## src/rtl/pwm_seq_pkg.sv

```systemverilog
// Shared types and constants for the PWM sequencer: FSM state encoding,
// host register addresses and the period reset value.
package pwm_seq_pkg;

  typedef enum logic [1:0] {
    ST_IDLE,
    ST_LOAD_PERIOD,
    ST_LOAD_DUTY,
    ST_DWELL
  } seq_state_t;

  localparam logic [3:0]  ADDR_PERIOD = 4'd8;
  localparam logic [3:0]  ADDR_DWELL  = 4'd9;
  localparam logic [3:0]  ADDR_LENGTH = 4'd10;

  localparam logic [11:0] PERIOD_RST  = 12'hFFF;

endpackage

```

## src/rtl/pwm_seq_table.sv

```systemverilog
// Duty table: DEPTH x DATA_W register file, one synchronous host write port,
// one asynchronous read port; cleared by reset.
module pwm_seq_table #(
  parameter int unsigned DATA_W = 12,
  parameter int unsigned DEPTH  = 8
) (
  input  logic                       clk,
  input  logic                       rst_n,
  input  logic                       wr_en,
  input  logic [$clog2(DEPTH)-1:0]   wr_addr,
  input  logic [DATA_W-1:0]          wr_data,
  input  logic [$clog2(DEPTH)-1:0]   rd_addr,
  output logic [DATA_W-1:0]          rd_data
);

  logic [DATA_W-1:0] mem [DEPTH];

  always_ff @(posedge clk or negedge rst_n) begin
    if (!rst_n) begin
      for (int unsigned i = 0; i < DEPTH; i++) mem[i] <= '0;
    end else if (wr_en) begin
      mem[wr_addr] <= wr_data;
    end
  end

  assign rd_data = mem[rd_addr];

endmodule

```

## src/rtl/pwm_sequencer.sv

```systemverilog
// Autonomous writer for the pwm_generator port: period once, then table duties
// per dwell interval. Define PWM_SEQ_PINGPONG_EN for a 0->length->0 index sweep.
module pwm_sequencer
  import pwm_seq_pkg::*;
#(
  parameter int unsigned DATA_W  = 12,
  parameter int unsigned DEPTH   = 8,
  parameter int unsigned DWELL_W = 12
) (
  input  logic                      clk,
  input  logic                      rst_n,
  input  logic                      cfg_wr,
  input  logic [3:0]                cfg_addr,
  input  logic [DATA_W-1:0]         cfg_data,
  input  logic                      start,
  input  logic                      stop,
  output logic [DATA_W-1:0]         pwm_in,
  output logic                      pwm_sel,
  output logic                      pwm_wr_en,
  output logic                      busy,
  output logic [$clog2(DEPTH)-1:0]  idx
);

  localparam int unsigned IDX_W = $clog2(DEPTH);

  seq_state_t          state_q, state_d;
  logic [IDX_W-1:0]    idx_q, idx_d, idx_adv;
  logic [DWELL_W-1:0]  cnt_q, cnt_d;
  logic [DATA_W-1:0]   period_q;
  logic [DWELL_W-1:0]  dwell_q;
  logic [IDX_W-1:0]    len_q;
  logic [DATA_W-1:0]   tbl_rd;
  logic [DATA_W-1:0]   pwm_in_d;
  logic                pwm_sel_d, wr_en_d, busy_d;
  logic                tbl_wr;
`ifdef PWM_SEQ_PINGPONG_EN
  logic                dir_q, dir_d, dir_adv;
`endif

  assign tbl_wr = cfg_wr && (32'(cfg_addr) < DEPTH);

  pwm_seq_table #(
    .DATA_W (DATA_W),
    .DEPTH  (DEPTH)
  ) u_table (
    .clk     (clk),
    .rst_n   (rst_n),
    .wr_en   (tbl_wr),
    .wr_addr (cfg_addr[IDX_W-1:0]),
    .wr_data (cfg_data),
    .rd_addr (idx_q),
    .rd_data (tbl_rd)
  );

  always_ff @(posedge clk or negedge rst_n) begin
    if (!rst_n) begin
      period_q <= DATA_W'(PERIOD_RST);
      dwell_q  <= '0;
      len_q    <= '0;
    end else if (cfg_wr) begin
      unique case (cfg_addr)
        ADDR_PERIOD: period_q <= cfg_data;
        ADDR_DWELL:  dwell_q  <= DWELL_W'(cfg_data);
        ADDR_LENGTH: len_q    <= cfg_data[IDX_W-1:0];
        default: ;
      endcase
    end
  end

  // An index beyond a freshly shortened length falls back to entry 0.
`ifdef PWM_SEQ_PINGPONG_EN
  always_comb begin
    idx_adv = '0;
    dir_adv = 1'b0;
    if (idx_q > len_q || len_q == '0) begin
      idx_adv = '0;
      dir_adv = 1'b0;
    end else if (!dir_q) begin
      if (idx_q == len_q) begin
        idx_adv = idx_q - IDX_W'(1);
        dir_adv = 1'b1;
      end else begin
        idx_adv = idx_q + IDX_W'(1);
      end
    end else begin
      if (idx_q == '0) begin
        idx_adv = IDX_W'(1);
      end else begin
        idx_adv = idx_q - IDX_W'(1);
        dir_adv = 1'b1;
      end
    end
  end
`else
  always_comb begin
    idx_adv = (idx_q >= len_q) ? '0 : idx_q + IDX_W'(1);
  end
`endif

  // Outputs are registered from the current state, so strobes trail the state by one edge.
  always_comb begin
    state_d   = state_q;
    idx_d     = idx_q;
    cnt_d     = cnt_q;
    pwm_in_d  = pwm_in;
    pwm_sel_d = pwm_sel;
    wr_en_d   = 1'b0;
    busy_d    = (state_q != ST_IDLE);
`ifdef PWM_SEQ_PINGPONG_EN
    dir_d     = dir_q;
`endif
    if (state_q != ST_IDLE && stop) begin
      state_d = ST_IDLE;
    end else begin
      unique case (state_q)
        ST_IDLE: begin
          if (start && !stop) begin
            state_d = ST_LOAD_PERIOD;
            idx_d   = '0;
`ifdef PWM_SEQ_PINGPONG_EN
            dir_d   = 1'b0;
`endif
          end
        end
        ST_LOAD_PERIOD: begin
          pwm_in_d  = period_q;
          pwm_sel_d = 1'b0;
          wr_en_d   = 1'b1;
          state_d   = ST_LOAD_DUTY;
        end
        ST_LOAD_DUTY: begin
          pwm_in_d  = tbl_rd;
          pwm_sel_d = 1'b1;
          wr_en_d   = 1'b1;
          cnt_d     = dwell_q;
          state_d   = ST_DWELL;
        end
        ST_DWELL: begin
          if (cnt_q != '0) begin
            cnt_d = cnt_q - DWELL_W'(1);
          end else begin
            idx_d   = idx_adv;
`ifdef PWM_SEQ_PINGPONG_EN
            dir_d   = dir_adv;
`endif
            state_d = ST_LOAD_DUTY;
          end
        end
        default: state_d = ST_IDLE;
      endcase
    end
  end

  always_ff @(posedge clk or negedge rst_n) begin
    if (!rst_n) begin
      state_q   <= ST_IDLE;
      idx_q     <= '0;
      cnt_q     <= '0;
      pwm_in    <= '0;
      pwm_sel   <= 1'b0;
      pwm_wr_en <= 1'b0;
      busy      <= 1'b0;
`ifdef PWM_SEQ_PINGPONG_EN
      dir_q     <= 1'b0;
`endif
    end else begin
      state_q   <= state_d;
      idx_q     <= idx_d;
      cnt_q     <= cnt_d;
      pwm_in    <= pwm_in_d;
      pwm_sel   <= pwm_sel_d;
      pwm_wr_en <= wr_en_d;
      busy      <= busy_d;
`ifdef PWM_SEQ_PINGPONG_EN
      dir_q     <= dir_d;
`endif
    end
  end

  assign idx = idx_q;

endmodule

```

## config.mk

```make
export PLATFORM = asap7
export DESIGN_NAME = pwm_sequencer
export DESIGN_NICKNAME = d
export VERILOG_FILES = /design/src/rtl/pwm_seq_pkg.sv /design/src/rtl/pwm_seq_table.sv /design/src/rtl/pwm_sequencer.sv
export SDC_FILE = /design/constraint.sdc
export NUM_CORES = 1
export LEC_CHECK = 0
export BUFFER_PORTS_ARGS = -buffer_cell BUFx2_ASAP7_75t_R
export CAP_MARGIN = 0
export CORE_MARGIN = 2
export CORE_UTILIZATION = 45
export CORNER = TC
export DETAILED_ROUTE_END_ITERATION = 10
export GPL_ROUTABILITY_DRIVEN = 0
export PLACE_DENSITY = 0.67
export SLEW_MARGIN = 0
export SYNTH_ARGS = -nofsm -noshare
export SYNTH_HDL_FRONTEND = slang
export SYNTH_SLANG_ARGS = --single-unit
```

## constraint.sdc

```tcl
# times in ps, capacitances in fF
create_clock -name clk -period 670 [get_ports clk]
set_input_delay 67 -clock clk [delete_from_list [all_inputs] [get_ports clk]]
set_output_delay 67 -clock clk [all_outputs]
set_load 1 [all_outputs]
```

==> results of run 1 <==
-- path summary, 6_finish.rpt --
check / from / to / slack (ps) / depth (start not counted)
min in group clk: start / state_q[0] / 8 / 3
max in group asynchronous: rst_n / period_q[8] / 480 / 2
hold / removal: rst_n / pwm_in[5] / 2 / 1
setup reg to reg: state_q[1] / idx[1] / 342 / 5
hold reg to reg: cnt_q[3] / cnt_q[3] / 57 / 1
setup / recovery: state_q[1] / idx[1] / 342 / 5
-- metrics by stage --
stage	power (mW)	hold slack, ps	worst slack [ps]	instance area, µm²	utilization [%]
final	0.862	1.63	342	133	51.4
after global routing	0.890	2.99	331	133	51.4
after CTS	0.865	4.98	341	133	51.4
after detailed placement	0.623	57.1	329	126	49.0
after global placement	0.621	58.0	331	126	49.0
after floorplan	0.587	40.3	397	126	-
-- power breakdown --
part / leakage (nW) / switching (mW) / total [mW] / internal [mW]
registers: 28.7 / 0.0526 / 0.393 / 0.341
logic: 50.5 / 0.0957 / 0.224 / 0.128
clock network: 7.00 / 0.126 / 0.245 / 0.119
total: 86.2 / 0.274 / 0.862 / 0.587
-- registers in the layout (all words and copies together) (netlist names) --
register,cells
busy,1
cnt_q,12
dwell_q,12
idx,3
len_q,3
period_q,12
pwm_in,12
pwm_sel,1
pwm_wr_en,1
state_q,2
u_table.mem,96
-- Yosys cell counts (all sizes together) --
cell,number,area [µm²]
OAI21,17,1.98
DFFASRHQN,155,58.8
INV,83,3.72
NOR2,41,3.59
OA221,1,0.233
OA22,3,0.437
OA31,2,0.437
AND2,18,1.57
OR5,1,0.117
OR3,25,2.19
AND5,2,0.233
AO221,12,1.75
BUF,75,6.18
AND3,9,0.787
AND4,18,1.87
AO21,64,5.63
AOI21,8,0.933
AO22,1,0.146
XNOR2,1,0.160
NAND2,130,11.4
OR2,5,0.437
OA21,109,11.1
AO32,2,0.233
OA211,37,4.32
AOI22,2,0.292
OAI22,4,0.583
TIEHI,1,0.0437
-- routing by layer --
metal	vias to the layer above	track usage (%)	wire length, µm
M2	4476	16.9	934
M6	0	0	0
M5	0	1.71	47
M7	-	0	0
M4	41	2.13	245
M1	2877	-	-
M3	451	13.7	1140
-- critical path, stage by stage (launching register included) --
cell and delay [ps]:
DFFASRHQNx1 124, NOR2x1 73, OA21x2 42, OA22x2 26
OA31x2 29, OAI21x1 9
-- final cells by class --
| type | count | area (µm²) |
|---|---|---|
| clock buffer | 17 | 3.37 |
| clock inverter | 15 | 2.84 |
| fill | 1380 | 125 |
| inverter | 83 | 3.72 |
| multi-input combinational | 512 | 50.4 |
| sequential | 155 | 58.8 |
| tap | 118 | 3.44 |
| tie | 155 | 6.78 |
| timing repair buffer | 43 | 3.34 |
-- repair_timing --
item / CTS / global route
setup buffers: 0 / 0
hold endpoints to repair: 1 / 0
hold buffers: 1 / 0
-- kinds of logic (layout without fill, tap and decap cells) --
group	after synthesis	in the layout	synth area share (%)
AOI/OAI and AO/OA	262	262	23.6
and+or+nand+nor	249	249	18.6
buffers and inverters	158	158	8.31
DFF	155	155	49.3
other	1	155	0.0367
xor gates and xnor gates	1	1	0.135
==> results.yml, run 1 <==
status:
  status: "completed"
clock_network:
  clkLatencyLatePin_ps: 86
  cts.sinks: 155
  clockRootBuffer: "BUFx4"
  cts_buffer_depth: 2
  cts_tree: "built"
  cts_buffers: 17
  cts_repair_resize_count: 0
  cts-htree-levels: 4
  cts.clk_slew.worst_paths_ps: 19
timing:
  rsz0062_at_grt: "false"
  slew-limit-headroom_pct: 25.1
  fin_tns_setup_ps: 0
  skew_ps: 6.07
  finalHoldViolCount: 0
  layout_min_cycle_time_ps: 328
  finalSetupViolCount: 0
  tightestPinTransition_ps: 240
  post-route-period-util_pct: 49.0
  slew_viol_final: 0
  fmax_ghz: 3.04
place:
  dp.cells: 1065
  dp_hpwl_um: 1510
  portBuffers: 38
setup_path:
  arrival_ps: 392
  crit_fanout: 21
  required_ps: 734
  worst-setup-path-type: "flip-flop to flip-flop"
  cp-start-kind: "flip-flop"
  cp-end-kind: "flip-flop"
grt:
  grt_max_degree: 89
  grt_overflow_total: 0
  grt_pass1_wl_um: 3680
  grt_pass1_vias: 6742
  grt_use_total_pct: 7.02
floorplanning:
  design.core.area_um2: 258
  boundaryPins: 39
  die_w_um: 20.3
  start_util_pct: 46.2
  row_count: 59
  die-area_um2: 411
  die_h_um: 20.3
synth:
  yosysWarnings: 1
  synthCells: 826
  seq_area_frac_synth_pct: 49.3
  synth.distinct_cells: 35
  synth_area_um2: 119
  avgSynthCellArea_um2: 0.144
  ys_ff_latch: 155
route:
  drc: 0
  drt_pass1_iterations: 4
  drt-total-wl_um: 2370
  drtAntennaViolNets: 0
  vias_per_cell: 7.14
  vias: 7845
  routedWlPerCell_um: 2.16
  first_iter_violations: 281
layout:
  fin_cells: 1098
  drive_gt1_share_pct: 26.3
  fin_nets: 988
  final_cell_mix: "DFFASRHQNx1 (155), TIEHIx1 (155), NAND2x1 (130)"
  area_growth_syn_to_layout_pct: 11.4
  antenna_cells: 0
pwr:
  power_density_nw_per_um2: 6490
  p_leak_nw: 86.2
  ir_worst_vdd_mv: 4.03
worst_hold_path:
  hold_path.class: "primary input to asynchronous set/reset pin"
run:
  max_cap_viol_count: 0
(Power assumes the default switching activity.)
==> run 2: changes to the inputs <==
ABC_AREA = 1   (was not set)
clock period = 340 ps   (was 670 ps; I/O delays follow)
==> run 2 against run 1 <==
Net effect: clock skew shrank 0.20 ps; via count grew 0.50%; global-route usage grew 0.13 points; clock-buffer cell count grew 2; largest power group unchanged; die area grew 3.2%; critical path type is now flip-flop to primary output; utilization grew 0.95 points.
==> results.yml, run 2 <==
setup_path:
  slowest_delay_ps: 65
  crit_fanout: 10
  r2r_start: "cnt_q[0]"
  path_buf_inv: 3
  reg2reg_slack_ps: 45
  arrival_ps: 282
  cp-end-kind: "primary output"
  cp_top_family: "buffers and inverters"
  critical_path.startpoint: "idx[2]"
  worstPathCellList: "INVx1 -> BUFx3 -> BUFx2"
  critical-path-slowest-cell: "DFFASRHQNx1"
  worst-setup-path-type: "flip-flop to primary output"
  required_ps: 306
  cp-start-kind: "flip-flop"
timing:
  fmax_ghz: 3.16
  rsz0062_at_grt: "false"
  tightestPinTransition_ps: 198
  finalHoldViolCount: 0
  slew-limit-headroom_pct: 38.3
  slew_viol_final: 0
  skew_ps: 5.87
  layout_min_cycle_time_ps: 316
  setup_ws_ps: 23.9
  post-route-period-util_pct: 93.0
  fin_tns_setup_ps: 0
  finalSetupViolCount: 0
  fin_hold_ws_ps: 2.80
grt:
  grt_overflow_total: 0
  grt_pass1_vias: 7182
  use_m4_pct: 1.97
  use_m3_pct: 13.6
  top_usage_layer: "M2"
  grt_max_degree: 52
  grt_use_m2_pct: 17.9
  grt_pass1_wl_um: 3910
  grt_use_total_pct: 7.15
route:
  drtAntennaViolNets: 0
  vias_per_cell: 6.73
  drc: 0
  routedWlPerCell_um: 2.11
  drt-total-wl_um: 2480
  first_iter_violations: 139
  vias: 7884
  drt_pass1_iterations: 2
layout:
  final_util_pct: 52.4
  largest_register_ffs: 96
  fin_cells: 1171
  antenna_cells: 0
  drive_gt1_share_pct: 16.8
  fin_nets: 1059
  regMostFlops: "u_table.mem"
  layout_commonest_cell: "NOR2x1"
  multiInputGateArea_um2: 57.1
  final_cell_mix: "NOR2x1 (220), DFFASRHQNx1 (155), TIEHIx1 (155)"
  register_area_um2: 58.8
  area_growth_syn_to_layout_pct: 13.1
  fillers: 1393
place:
  dp_hpwl_um: 1640
  dp.cells: 1118
  place_ws_ps: 48.2
  portBuffers: 38
clock_network:
  cts_buffers: 17
  hold_buffers: 19
  cts.sinks: 155
  cts_buffer_depth: 2
  clkLatencyLatePin_ps: 87
  cts-htree-levels: 4
  clockRootBuffer: "BUFx4"
  cts_setup_buffers: 0
  cts_repair_resize_count: 0
  cts_tree: "built"
  cts.clk_slew.worst_paths_ps: 17
synth:
  seq_area_frac_synth_pct: 47.4
  yosysTopAreaCell: "DFFASRHQNx1"
  avgSynthCellArea_um2: 0.146
  ys_top_cells_by_count: "NOR2x1 (220), DFFASRHQNx1 (155), AO21x1 (114), OAI21x1 (82), NAND2x1 (45)"
  yosysMostFrequentCell: "NOR2x1"
  ys_ff_latch: 155
  synth_area_leaders: "DFFASRHQNx1 (47%), NOR2x1 (16%), AO21x1 (8.1%), OAI21x1 (7.7%), NAND2x1 (3.2%)"
  synthFlopType: "DFFASRHQNx1"
  synth.distinct_cells: 28
  synthCells: 850
  ys_async_sr_fraction_pct: 100
  synth_area_um2: 124
  yosysWarnings: 1
  synth_top_area_share_pct: 47.4
floorplanning:
  die_h_um: 20.6
  die-area_um2: 424
  start_util_pct: 46.3
  die_w_um: 20.6
  boundaryPins: 39
  row_count: 60
  design.core.area_um2: 268
worst_hold_path:
  hold_start: "stop"
  hold_path.class: "primary input to flip-flop"
pwr:
  pwr-share-comb_pct: 34.3
  p_switching_uw: 760
  ir_worst_vdd_mv: 6.21
  switching_share_pct: 37.5
  pwr-share-clk_pct: 24.2
  intPower_mw: 1.26
  seq_power_share_pct: 41.4
  power_density_nw_per_um2: 14400
  p_leak_nw: 87.4
run:
  max_cap_viol_count: 0
status:
  status: "completed"
==> run 2: worst min-delay path, cell delays in order <==
cell	delay (ps)
BUFx2	13
BUFx2	18
INVx1	12
AND2x2	25
==> run 2: kinds of logic after synthesis <==
kind of cell	after synthesis	share of synthesized area, %
other	1	0.0353
AO/OA/AOI/OAI	278	23.4
buffers and inverters	110	6.40
AND/OR/NAND/NOR	301	22.0
flip-flops	155	47.4
XOR/XNOR	5	0.647
==> run 2: power groups by stage <==
stage	registers, mW	clock network [mW]	logic [mW]
5_1_grt	0.848	0.511	0.736
4_1_cts	0.839	0.494	0.699
6_report	0.838	0.491	0.695
3_5_place_dp	0.849	0	0.693
3_3_place_gp	0.849	0	0.688
2_1_floorplan	0.827	0	0.622
==> run 2: path summary, 6_finish.rpt <==
check                                    to  cells after the start
worst max-delay path                 idx[2]                      3
worst min-delay path             state_q[1]                      4
worst max register to register    cnt_q[11]                      6
worst min register to register    pwm_in[8]                      1
max in group asynchronous        dwell_q[9]                      5
min in group asynchronous       period_q[5]                      4
==> run 2: metal layers <==
metal  wire (µm)  vias up  part of all wire (%)
M7             0        -                     0
M5            45        0                   1.8
M1             -     2986                     -
M6             0        0                     0
M4           227       41                   9.2
M2          1020     4480                    41
M3          1180      377                    48
==> run 2: cell type report <==
cell class	instances	share of cell area (%)
Inverter	43	1.39
Sequential cell	155	41.9
Clock inverter	13	1.24
Multi-Input combinational cell	584	40.8
Tie cell	155	4.84
Tap cell	120	2.50
Clock buffer	19	2.69
Timing Repair Buffer	82	4.65
==> run 2: metrics by stage <==
step	power, mW	area (µm²)
floorplan	1.45	131
global placement	1.54	133
detailed placement	1.54	133
CTS	2.03	140
global route	2.10	140
finish	2.02	140
